--- config.mk ---
export PLATFORM = asap7
export DESIGN_NAME = wbm_cmd_initiator_flat
export DESIGN_NICKNAME = d
export VERILOG_FILES = /design/src/rtl/wbm_pkg.sv /design/src/rtl/wbm_cmd_initiator_if.sv /design/src/rtl/wbm_timeout_cnt.sv /design/src/rtl/wbm_cmd_initiator.sv /design/src/flat_wrapper.sv
export SDC_FILE = /design/constraint.sdc
export NUM_CORES = 1
export LEC_CHECK = 0
export ABC_AREA = 1
export BUFFER_PORTS_ARGS = -buffer_cell BUFx3_ASAP7_75t_R
export CAP_MARGIN = 5
export CORE_ASPECT_RATIO = 0.75
export CORE_MARGIN = 3
export CORE_UTILIZATION = 30
export CORNER = TC
export CTS_BUF_LIST = BUFx8_ASAP7_75t_R
export CTS_CLUSTER_SIZE = 24
export DETAILED_ROUTE_END_ITERATION = 10
export SLEW_MARGIN = 20
export SYNTH_ARGS = -nofsm -noshare
export SYNTH_HDL_FRONTEND = slang
export SYNTH_HIERARCHICAL = 1
export SYNTH_MINIMUM_KEEP_SIZE = 0
export SYNTH_SLANG_ARGS = --single-unit
--- constraint.sdc ---
# times in ps, capacitances in fF
create_clock -name wb_clk_i -period 300 [get_ports wb_clk_i]
set_input_delay 75 -clock wb_clk_i [delete_from_list [all_inputs] [get_ports wb_clk_i]]
set_output_delay 75 -clock wb_clk_i [all_outputs]
set_load 1 [all_outputs]
--- src/rtl/wbm_pkg.sv ---
// wbm_pkg: shared state type, default widths and statistics counter width for the Wishbone command initiator
package wbm_pkg;
   typedef enum logic [1:0] {IDLE, BUS, RSP} state_e;
   localparam int DEF_ADR_W = 32;
   localparam int DEF_DAT_W = 32;
   localparam int STAT_W = 16;
endpackage

--- src/rtl/wbm_cmd_initiator_if.sv ---
// wbm_cmd_initiator_if: command, response and Wishbone master signals; master = initiator view, slave = environment view
interface wbm_cmd_initiator_if
   import wbm_pkg::*;
#(
   parameter int ADR_W = DEF_ADR_W,
   parameter int DAT_W = DEF_DAT_W
);
   logic               cmd_valid_i;
   logic               cmd_ready_o;
   logic               cmd_we_i;
   logic [ADR_W-1:0]   cmd_adr_i;
   logic [DAT_W-1:0]   cmd_dat_i;
   logic [DAT_W/8-1:0] cmd_sel_i;
   logic               rsp_valid_o;
   logic               rsp_ready_i;
   logic [DAT_W-1:0]   rsp_dat_o;
   logic               rsp_err_o;
   logic               wbm_cyc_o;
   logic               wbm_stb_o;
   logic               wbm_we_o;
   logic [ADR_W-1:0]   wbm_adr_o;
   logic [DAT_W-1:0]   wbm_dat_o;
   logic [DAT_W/8-1:0] wbm_sel_o;
   logic [DAT_W-1:0]   wbm_dat_i;
   logic               wbm_ack_i;
   modport master (
      input  cmd_valid_i, cmd_we_i, cmd_adr_i, cmd_dat_i, cmd_sel_i, rsp_ready_i, wbm_dat_i, wbm_ack_i,
      output cmd_ready_o, rsp_valid_o, rsp_dat_o, rsp_err_o,
             wbm_cyc_o, wbm_stb_o, wbm_we_o, wbm_adr_o, wbm_dat_o, wbm_sel_o
   );
   modport slave (
      output cmd_valid_i, cmd_we_i, cmd_adr_i, cmd_dat_i, cmd_sel_i, rsp_ready_i, wbm_dat_i, wbm_ack_i,
      input  cmd_ready_o, rsp_valid_o, rsp_dat_o, rsp_err_o,
             wbm_cyc_o, wbm_stb_o, wbm_we_o, wbm_adr_o, wbm_dat_o, wbm_sel_o
   );
endinterface

--- src/rtl/wbm_timeout_cnt.sv ---
// wbm_timeout_cnt: counts cycles while run_i is high; expired_o pulses on the last allowed cycle, never when TIMEOUT_CYC = 0
module wbm_timeout_cnt #(
   parameter int TIMEOUT_CYC = 16
) (
   input  logic clk,
   input  logic run_i,
   input  logic clear_i,
   output logic expired_o
);
   localparam int W = TIMEOUT_CYC > 0 ? $clog2(TIMEOUT_CYC + 1) : 1;
   localparam logic [W-1:0] LAST = W'(TIMEOUT_CYC > 0 ? TIMEOUT_CYC - 1 : 0);
   logic [W-1:0] cnt_q;
   always_ff @(posedge clk) cnt_q <= clear_i ? '0 : run_i ? cnt_q + 1'b1 : cnt_q;
   assign expired_o = (TIMEOUT_CYC != 0) && run_i && cnt_q == LAST;
endmodule

--- src/rtl/wbm_cmd_initiator.sv ---
// wbm_cmd_initiator: one guarded Wishbone classic cycle per command, result returned over a valid/ready response port.
// Optional hit/error statistics counters are enabled by defining WBM_CMD_INITIATOR_STATS_EN.
module wbm_cmd_initiator
   import wbm_pkg::*;
#(
   parameter int ADR_W = DEF_ADR_W,
   parameter int DAT_W = DEF_DAT_W,
   parameter int TIMEOUT_CYC = 16
) (
   input logic wb_clk_i,
   input logic wb_rst_ni,
   input logic active_i,
   wbm_cmd_initiator_if.master bus
`ifdef WBM_CMD_INITIATOR_STATS_EN
   ,
   input  logic              stat_clr_i,
   output logic [STAT_W-1:0] stat_ack_cnt_o,
   output logic [STAT_W-1:0] stat_err_cnt_o
`endif
);
   state_e             state_q;
   logic               cmd_ready_q, rsp_valid_q, rsp_err_q, cyc_q, we_q;
   logic [DAT_W-1:0]   rsp_dat_q, dat_q;
   logic [ADR_W-1:0]   adr_q;
   logic [DAT_W/8-1:0] sel_q;
   logic               in_bus, expired, bus_ack, bus_err;
   assign in_bus  = state_q == BUS;
   assign bus_ack = in_bus && bus.wbm_ack_i;
   // ack wins over a simultaneous timeout or abort
   assign bus_err = in_bus && !bus.wbm_ack_i && (expired || !active_i);
   wbm_timeout_cnt #(.TIMEOUT_CYC(TIMEOUT_CYC)) u_tmo (
      .clk(wb_clk_i), .run_i(in_bus), .clear_i(!in_bus), .expired_o(expired)
   );
   always_ff @(posedge wb_clk_i) begin
      if (!wb_rst_ni) begin
         state_q     <= IDLE;
         cmd_ready_q <= 1'b0;
         rsp_valid_q <= 1'b0;
         rsp_err_q   <= 1'b0;
         rsp_dat_q   <= '0;
         cyc_q       <= 1'b0;
         we_q        <= 1'b0;
         adr_q       <= '0;
         dat_q       <= '0;
         sel_q       <= '0;
      end else begin
         case (state_q)
            IDLE: begin
               cmd_ready_q <= active_i;
               if (bus.cmd_valid_i && cmd_ready_q) begin
                  state_q     <= BUS;
                  cmd_ready_q <= 1'b0;
                  cyc_q       <= 1'b1;
                  we_q        <= bus.cmd_we_i;
                  adr_q       <= bus.cmd_adr_i;
                  dat_q       <= bus.cmd_dat_i;
                  sel_q       <= bus.cmd_sel_i;
               end
            end
            BUS: if (bus_ack || bus_err) begin
               state_q     <= RSP;
               cyc_q       <= 1'b0;
               rsp_valid_q <= 1'b1;
               rsp_err_q   <= bus_err;
               rsp_dat_q   <= bus_ack && !we_q ? bus.wbm_dat_i : '0;
            end
            default: if (bus.rsp_ready_i) begin
               state_q     <= IDLE;
               rsp_valid_q <= 1'b0;
               cmd_ready_q <= active_i;
            end
         endcase
      end
   end
   assign bus.cmd_ready_o = cmd_ready_q;
   assign bus.rsp_valid_o = rsp_valid_q;
   assign bus.rsp_dat_o   = rsp_dat_q;
   assign bus.rsp_err_o   = rsp_err_q;
   assign bus.wbm_cyc_o   = cyc_q;
   assign bus.wbm_stb_o   = cyc_q;
   assign bus.wbm_we_o    = we_q;
   assign bus.wbm_adr_o   = adr_q;
   assign bus.wbm_dat_o   = dat_q;
   assign bus.wbm_sel_o   = sel_q;
`ifdef WBM_CMD_INITIATOR_STATS_EN
   logic [STAT_W-1:0] ack_cnt_q, err_cnt_q;
   always_ff @(posedge wb_clk_i) begin
      if (!wb_rst_ni || stat_clr_i) begin
         ack_cnt_q <= '0;
         err_cnt_q <= '0;
      end else begin
         if (bus_ack && ack_cnt_q != '1) ack_cnt_q <= ack_cnt_q + 1'b1;
         if (bus_err && err_cnt_q != '1) err_cnt_q <= err_cnt_q + 1'b1;
      end
   end
   assign stat_ack_cnt_o = ack_cnt_q;
   assign stat_err_cnt_o = err_cnt_q;
`endif
endmodule

--- src/flat_wrapper.sv ---
// flat-port wrapper written by rule: the top's interface ports become plain ports
module wbm_cmd_initiator_flat import wbm_pkg::*;
#(
   parameter int ADR_W = DEF_ADR_W,
   parameter int DAT_W = DEF_DAT_W,
   parameter int TIMEOUT_CYC = 16
)
  (wb_clk_i, wb_rst_ni, active_i, bus_cmd_valid_i, bus_cmd_we_i, bus_cmd_adr_i, bus_cmd_dat_i, bus_cmd_sel_i, bus_rsp_ready_i, bus_wbm_dat_i, bus_wbm_ack_i, bus_cmd_ready_o, bus_rsp_valid_o, bus_rsp_dat_o, bus_rsp_err_o, bus_wbm_cyc_o, bus_wbm_stb_o, bus_wbm_we_o, bus_wbm_adr_o, bus_wbm_dat_o, bus_wbm_sel_o);
  wbm_cmd_initiator_if #(.ADR_W(ADR_W), .DAT_W(DAT_W)) bus_i ();
  input logic wb_clk_i;
  input logic wb_rst_ni;
  input logic active_i;
  input wire logic [$bits(bus_i.cmd_valid_i)-1:0] bus_cmd_valid_i;
  input wire logic [$bits(bus_i.cmd_we_i)-1:0] bus_cmd_we_i;
  input wire logic [$bits(bus_i.cmd_adr_i)-1:0] bus_cmd_adr_i;
  input wire logic [$bits(bus_i.cmd_dat_i)-1:0] bus_cmd_dat_i;
  input wire logic [$bits(bus_i.cmd_sel_i)-1:0] bus_cmd_sel_i;
  input wire logic [$bits(bus_i.rsp_ready_i)-1:0] bus_rsp_ready_i;
  input wire logic [$bits(bus_i.wbm_dat_i)-1:0] bus_wbm_dat_i;
  input wire logic [$bits(bus_i.wbm_ack_i)-1:0] bus_wbm_ack_i;
  output wire logic [$bits(bus_i.cmd_ready_o)-1:0] bus_cmd_ready_o;
  output wire logic [$bits(bus_i.rsp_valid_o)-1:0] bus_rsp_valid_o;
  output wire logic [$bits(bus_i.rsp_dat_o)-1:0] bus_rsp_dat_o;
  output wire logic [$bits(bus_i.rsp_err_o)-1:0] bus_rsp_err_o;
  output wire logic [$bits(bus_i.wbm_cyc_o)-1:0] bus_wbm_cyc_o;
  output wire logic [$bits(bus_i.wbm_stb_o)-1:0] bus_wbm_stb_o;
  output wire logic [$bits(bus_i.wbm_we_o)-1:0] bus_wbm_we_o;
  output wire logic [$bits(bus_i.wbm_adr_o)-1:0] bus_wbm_adr_o;
  output wire logic [$bits(bus_i.wbm_dat_o)-1:0] bus_wbm_dat_o;
  output wire logic [$bits(bus_i.wbm_sel_o)-1:0] bus_wbm_sel_o;
  assign bus_i.cmd_valid_i = bus_cmd_valid_i;
  assign bus_i.cmd_we_i = bus_cmd_we_i;
  assign bus_i.cmd_adr_i = bus_cmd_adr_i;
  assign bus_i.cmd_dat_i = bus_cmd_dat_i;
  assign bus_i.cmd_sel_i = bus_cmd_sel_i;
  assign bus_i.rsp_ready_i = bus_rsp_ready_i;
  assign bus_i.wbm_dat_i = bus_wbm_dat_i;
  assign bus_i.wbm_ack_i = bus_wbm_ack_i;
  assign bus_cmd_ready_o = bus_i.cmd_ready_o;
  assign bus_rsp_valid_o = bus_i.rsp_valid_o;
  assign bus_rsp_dat_o = bus_i.rsp_dat_o;
  assign bus_rsp_err_o = bus_i.rsp_err_o;
  assign bus_wbm_cyc_o = bus_i.wbm_cyc_o;
  assign bus_wbm_stb_o = bus_i.wbm_stb_o;
  assign bus_wbm_we_o = bus_i.wbm_we_o;
  assign bus_wbm_adr_o = bus_i.wbm_adr_o;
  assign bus_wbm_dat_o = bus_i.wbm_dat_o;
  assign bus_wbm_sel_o = bus_i.wbm_sel_o;
  wbm_cmd_initiator #(.ADR_W(ADR_W), .DAT_W(DAT_W), .TIMEOUT_CYC(TIMEOUT_CYC)) u_core (.wb_clk_i(wb_clk_i), .wb_rst_ni(wb_rst_ni), .active_i(active_i), .bus(bus_i));
endmodule
==> results.sh, run 1 <==
export IMPL_r2r_end="u_core/bus.wbm_cyc_o"
export IMPL_cts_root_buffer="BUFx8"
export IMPL_wl_per_cell_microns=2.38
export IMPL_slew_violations=0
export IMPL_clockBufferDepth=2
export IMPL_clk_pin_slew_ps=22
export IMPL_async_reset_ff_share_pct=0
export IMPL_tightest_slew_ps=124
export IMPL_ys_flop_type="DFFHQNx1"
export IMPL_holdWs_ps=36.1
export IMPL_setup_tns_ps=0
export IMPL_drc=0
export IMPL_worst_setup_path_type="reg2reg"
export IMPL_min_from="bus_cmd_adr_i[9]"
export IMPL_fp_row_count=49
export IMPL_area_delta_synth_final_pct=30.0
export IMPL_core_sq_um=241
export IMPL_fp_dieArea_sq_um=477
export IMPL_cts_tree="built"
export IMPL_wirelength_microns=2050
export IMPL_hold_viol=0
export IMPL_maxCapViolCount=0
export IMPL_yosysWarnings=34
export IMPL_place_gp_congestion=0.529
export IMPL_synth_largest_area_cell="DFFHQNx1"
export IMPL_r2r_cells=12
export IMPL_layout_min_cycle_time_ps=299
export IMPL_synthDistinctLibCells=23
export IMPL_startpoint="u_core/state_q[1]"
export IMPL_cts_buffers=9
export IMPL_end_kind="register"
export IMPL_rr_startpoint="u_core/state_q[1]"
export IMPL_h_tree_depth=3
export IMPL_cp_arrival_ps=341
export IMPL_worstPathMaxFanout=23
export IMPL_skew_ps=4.05
export IMPL_netlist_area_sq_um=74.8
export IMPL_status="complete, no violations"
export IMPL_ir_drop_mv=3.03
export IMPL_avgViaCountPerCell=5.81
export IMPL_avgSynthCellArea_sq_um=0.137
export IMPL_io_buffers=212
export IMPL_grt_pass1_wl_microns=3020
export IMPL_clock_sinks=112
export IMPL_grt_pass1_vias=4876
export IMPL_die_w_microns=24.2
export IMPL_grt_usage_pct=5.19
export IMPL_nFillCells=1186
export IMPL_setup_violations_final=0
export IMPL_rsz0062_at_grt="yes"
export IMPL_p_leak_uw=0.0945
export IMPL_cp_data_required_time_ps=342
export IMPL_drive_gt1_share_pct=35.3
export IMPL_start_util_pct=31.1
export IMPL_top_level_ports=213
export IMPL_clock_latency_ps=56
export IMPL_synth_common_cells="INVx1, DFFHQNx1, AOI21x1"
export IMPL_power_density_mw_per_mm2=10200
export IMPL_final_core_util_pct=40.4
export IMPL_first_pass_iters=3
export IMPL_cts_setup_buffers=0
export IMPL_synth_cells=547
export IMPL_vias=4981
export IMPL_hp_class="in2reg"
export IMPL_fmax_mhz=3350
export IMPL_post_synth_top_count_cell="INVx1"
export IMPL_hpwl_microns=1720
export IMPL_detail_route_antenna_nets=0
export IMPL_grt_overflow=0
export IMPL_die_h_microns=19.7
export IMPL_ys_ff_latch=112
export IMPL_start_kind="register"
export IMPL_synthDominantCellAreaShare_pct=43.7
export IMPL_n_antenna_cell=0
export IMPL_drt_initial_drc_count=77
export IMPL_synth_net_count=654
export IMPL_grt_max_degree=43
export IMPL_crit_end="u_core/bus.wbm_cyc_o"
export IMPL_ys_seq_area_share_pct=43.7
export IMPL_nets=862
export IMPL_slew_headroom_pct=61.3
export IMPL_min_period_over_period_pct=99.5
export IMPL_synthTopCellsByArea="DFFHQNx1, AOI21x1, OAI21x1"
export IMPL_rrSetupSlack_ps=1
-- flip-flops by register name, indices dropped and copies added (netlist names), 2 cells and up --
name	cells
u_core/bus.wbm_sel_o	4
u_core/state_q	2
u_core/bus.wbm_dat_o	32
u_core/bus.wbm_adr_o	32
u_core/u_tmo/cnt_q	5
u_core/bus.rsp_dat_o	32
-- cells in the final DEF, fill, tap and decap left out, drive strengths merged --
cell type and count:
AND3 1, AO21 3, AOI21 109, AOI211 1, BUF 244, DFFHQN 112
INV 128, NAND2 42, NAND3 34, NOR2 10, NOR3 2, OA21 2
OAI21 72
-- metal layers --
| layer | share of wire (%) | wire length (microns) | global-route usage (%) | up-vias |
|---|---|---|---|---|
| M7 | 0 | 0 | 0 | - |
| M6 | 0 | 0 | 0 | 0 |
| M5 | 17 | 342 | 4.86 | 2 |
| M4 | 13 | 267 | 4.06 | 189 |
| M3 | 40 | 809 | 8.73 | 252 |
| M2 | 31 | 626 | 8.44 | 2413 |
| M1 | - | - | - | 2125 |
-- stage by stage --
stage | worst slack, ps | total power (uW) | instances | instance area (sq um)
after floorplan | -35.5 | 654 | 547 | 74.8
after global placement | 1.69 | 749 | 842 | 95.1
after detailed placement | -0.308 | 750 | 842 | 95.1
after CTS | 0.204 | 1010 | 858 | 97.2
after global routing | -8.02 | 1030 | 858 | 97.2
final | 1.36 | 994 | 858 | 97.2
-- worst max-delay path, stage by stage, from the launching register on --
cell and delay (ps):
DFFHQNx2 67, INVx3 17, NOR2x2 15, INVx4 12, NOR3x2 13, NAND3x1 20
INVx1 17, INVx1 13, NAND2x1 14, OAI21x1 20, BUFx10 32, NAND2x1 16
AOI21x1 13
-- report_power, final --
group / internal (uW) / switching (uW)
clock network: 119 / 148
registers: 488 / 19.8
logic: 103 / 116
total: 710 / 283
-- worst min-delay path by stage --
stage / endpoint / slack [ps] / cells past startpoint
after CTS: u_core/bus.wbm_dat_o[27] / 34 / 3
after floorplan: u_core/bus.wbm_adr_o[22] / 51 / 1
after global routing: u_core/bus.wbm_adr_o[0] / 32 / 3
after detailed placement: u_core/bus.wbm_adr_o[24] / 53 / 1
final: u_core/bus.wbm_adr_o[9] / 36 / 3
after global placement: u_core/bus.wbm_dat_o[15] / 53 / 1
-- logic make-up after synthesis --
| kind of cell | Yosys count | share of synthesized area [%] |
|---|---|---|
| AOI/OAI and AO/OA | 187 | 29.1 |
| buffers and inverters | 159 | 12.3 |
| DFF | 112 | 43.7 |
| and+or+nand+nor | 89 | 14.9 |
-- repair_timing --
item / 4_1_cts / 5_1_grt
endpoints found under the setup margin: 0 / 33
hold buffers: 0 / 0
endpoints found under the hold margin: 0 / 0
gates resized for setup: 0 / 3
-- cell type report --
cell class / count / area [sq um] / share of cell area (%)
Clock inverter: 6 / 0.350 / 0.360
Multi-Input combinational cell: 276 / 32.9 / 33.9
Inverter: 122 / 5.42 / 5.58
Sequential cell: 112 / 32.7 / 33.6
Clock buffer: 10 / 1.75 / 1.80
Timing Repair Buffer: 234 / 21.3 / 21.9
Tap cell: 98 / 2.86 / 2.94
Power figures use the tool's default switching activity.
==> run 2, diff against run 1 <==
--- a/config.mk
+++ b/config.mk
@@ -5,8 +5,7 @@
 export SDC_FILE = /design/constraint.sdc
 export NUM_CORES = 1
 export LEC_CHECK = 0
-export ABC_AREA = 1
-export BUFFER_PORTS_ARGS = -buffer_cell BUFx3_ASAP7_75t_R
+export BUFFER_PORTS_ARGS = -buffer_cell BUFx2_ASAP7_75t_R
 export CAP_MARGIN = 5
 export CORE_ASPECT_RATIO = 0.75
 export CORE_MARGIN = 3
@@ -15,6 +14,7 @@
 export CTS_BUF_LIST = BUFx8_ASAP7_75t_R
 export CTS_CLUSTER_SIZE = 24
 export DETAILED_ROUTE_END_ITERATION = 10
+export PLACE_DENSITY = 0.58
 export SLEW_MARGIN = 20
 export SYNTH_ARGS = -nofsm -noshare
 export SYNTH_HDL_FRONTEND = slang
==> run 2 against run 1 <==
  * Sequential power fell by 2%
  * Sequential share of layout area rose by 3.2 points
  * Setup slack got worse by 16 ps
  * Clock skew fell by 0.29 ps
  * First-iteration DRC count rose by 75%
  * Global-route usage rose by 0.14 points
  * Synthesized area fell by 8.6%
  * Critical path depth did not move
  * Combinational power fell by 21%
  * Critical endpoint is now u_core/bus.rsp_dat_o[29]
  * Via count rose by 0.98%
  * Register-to-register slack got worse by 16 ps
  * Non-clock buffer count rose by 4
  * The flow now finishes with violations (negative setup slack)
==> results.sh, run 2 <==
export IMPL_fp_dieArea_sq_um=447
export IMPL_worst_setup_path_type="reg2reg"
export IMPL_cpMostUsedCell="INVx2"
export IMPL_n_antenna_cell=0
export IMPL_power_density_mw_per_mm2=10800
export IMPL_end_kind="register"
export IMPL_drt_initial_drc_count=135
export IMPL_nets=852
export IMPL_start_kind="register"
export IMPL_hp_class="in2reg"
export IMPL_drive_gt1_share_pct=57.6
export IMPL_layout_min_cycle_time_ps=315
export IMPL_h_tree_depth=3
export IMPL_grt_pass1_vias=4565
export IMPL_detail_route_antenna_nets=0
export IMPL_hold_end="u_core/bus.rsp_err_o"
export IMPL_top_level_ports=213
export IMPL_fmax_mhz=3180
export IMPL_clock_latency_ps=57
export IMPL_ys_seq_area_share_pct=47.8
export IMPL_area_delta_synth_final_pct=29.7
export IMPL_first_pass_iters=4
export IMPL_setup_slack_ps=-14.7
export IMPL_avgViaCountPerCell=5.96
export IMPL_critical_path_slowest_cell="DFFHQNx1"
export IMPL_setup_violations_final=35
export IMPL_cpPeakStageDelay_ps=59
export IMPL_core_sq_um=221
export IMPL_holdWs_ps=39.8
export IMPL_slew_violations=0
export IMPL_min_from="bus_wbm_ack_i"
export IMPL_vias=5030
export IMPL_cts_root_buffer="BUFx8"
export IMPL_netlist_area_sq_um=68.4
export IMPL_start_util_pct=31.0
export IMPL_skew_ps=3.75
export IMPL_io_buffers=212
export IMPL_setup_tns_ps=-440
export IMPL_cp_data_required_time_ps=353
export IMPL_ys_flop_type="DFFHQNx1"
export IMPL_slew_headroom_pct=66.3
export IMPL_place_gp_congestion=0.546
export IMPL_p_leak_uw=0.0906
export IMPL_synthDominantCellAreaShare_pct=47.8
export IMPL_ys_ff_latch=112
export IMPL_hpwl_microns=1640
export IMPL_synthTopCellsByArea="DFFHQNx1, OA211x2, OA21x2"
export IMPL_ir_drop_mv=3.44
export IMPL_wirelength_microns=2050
export IMPL_clk_pin_slew_ps=21
export IMPL_fp_row_count=47
export IMPL_cts_buffers=9
export IMPL_async_reset_ff_share_pct=0
export IMPL_clock_sinks=112
export IMPL_synth_net_count=641
export IMPL_grt_usage_pct=5.33
export IMPL_dp_cells=824
export IMPL_grt_pass1_wl_microns=2880
export IMPL_synthDistinctLibCells=24
export IMPL_final_common_cell="BUFx2"
export IMPL_rr_startpoint="u_core/state_q[0]"
export IMPL_cp_top_family="simple AND/OR/NAND/NOR gates"
export IMPL_die_h_microns=19.1
export IMPL_drc=0
export IMPL_grt_max_degree=54
export IMPL_cp_num_buf_inv=6
export IMPL_synth_common_cells="INVx1, DFFHQNx1, NAND2x1"
export IMPL_post_synth_top_count_cell="INVx1"
export IMPL_violations="negative setup slack"
export IMPL_synth_largest_area_cell="DFFHQNx1"
export IMPL_r2r_cells=12
export IMPL_yosysWarnings=34
export IMPL_rrSetupSlack_ps=-15
export IMPL_wl_per_cell_microns=2.43
export IMPL_clockBufferDepth=2
export IMPL_min_period_over_period_pct=105
export IMPL_min_delay_path_depth=2
export IMPL_maxCapViolCount=0
export IMPL_tightest_slew_ps=108
export IMPL_r2r_end="u_core/bus.rsp_dat_o[29]"
export IMPL_crit_chain="INVx2 -> NAND2x2 -> INVx2 -> INVx2 -> OR4x1 -> OR3x1 -> INVx1 -> INVx1 -> AND3x4 -> BUFx12f -> OA21x2 -> OA21x2"
export IMPL_rsz0062_at_grt="yes"
export IMPL_hold_viol=0
export IMPL_layout_cells_non_filler=844
export IMPL_cts_tree="built"
export IMPL_worstPathMaxFanout=7
export IMPL_layout_common_cells="BUFx2, INVx1, DFFHQNx1"
export IMPL_grt_overflow=0
export IMPL_final_core_util_pct=40.2
export IMPL_die_w_microns=23.4
export IMPL_cp_arrival_ps=368
export IMPL_status="complete, but fails checks"
export IMPL_synth_cells=534
export IMPL_avgSynthCellArea_sq_um=0.128
## run 2: changes by cell type in the layout (fill, tap and decap cells not counted), sizes merged, moves of 34 or more
cell   previous run  this run
AOI21           109         2
OA211             0        69
OAI21            72         3
OA21              2        69
NAND3            34         0
## run 2: what timing repair did
action	4_1_cts	5_1_grt
hold buffers	0	0
setup buffers	1	1
resized for setup	8	1
endpoints found under the setup margin	32	36
cloned	2	0
hold endpoints to repair	0	0
pin swaps	3	3
## run 2: cell type report
class | instances | area (sq um)
inverters | 116 | 5.12
clock inverters | 6 | 0.831
flip-flops and latches | 112 | 32.7
clock buffers | 10 | 1.75
repair buffers | 238 | 18.5
well taps | 94 | 2.74
fillers | 1100 | 132
multi-input cells | 268 | 27.1
## run 2: logic make-up after synthesis
family,Yosys count,synth area share (%)
buffers and inverters,154,12.9
AND/OR/NAND/NOR,121,15.5
flip-flops,112,47.8
AO/OA/AOI/OAI,146,23.6
XOR/XNOR,1,0.235
## run 2: worst max path at each step
stage | startpoint | to | slack [ps] | cells after the start
2_1_floorplan | u_core/state_q[0] | u_core/bus.rsp_valid_o | -32 | 12
3_3_place_gp | u_core/state_q[0] | u_core/bus.rsp_dat_o[0] | -6 | 12
3_5_place_dp | u_core/state_q[0] | u_core/bus.rsp_dat_o[31] | -7 | 12
4_1_cts | u_core/state_q[0] | u_core/bus.rsp_dat_o[29] | -13 | 12
5_1_grt | u_core/state_q[0] | u_core/bus.rsp_dat_o[0] | -28 | 12
6_report | u_core/state_q[0] | u_core/bus.rsp_dat_o[29] | -15 | 12
## run 2: power breakdown
part	internal [uW]	switching (uW)
clock	127	164
combinational	94.4	77.9
sequential	482	16.7
## run 2: stage by stage
stage | total power (uW) | worst slack [ps] | instance area [sq um]
floorplan | 626 | -31.9 | 68.6
global placement | 687 | -6.45 | 85.2
detailed placement | 688 | -7.06 | 85.2
CTS | 970 | -12.9 | 88.6
global route | 992 | -28.5 | 88.7
finish | 961 | -14.7 | 88.7
## run 2: per-layer routing
metal	routed length (microns)	share of wire, %	GRT usage, %	up-vias
M3	653	32	7.14	328
M5	205	10	3.25	0
M1	-	-	-	2103
M7	0	0	0	-
M6	0	0	0	0
M4	378	18	5.47	117
M2	811	40	11.1	2482
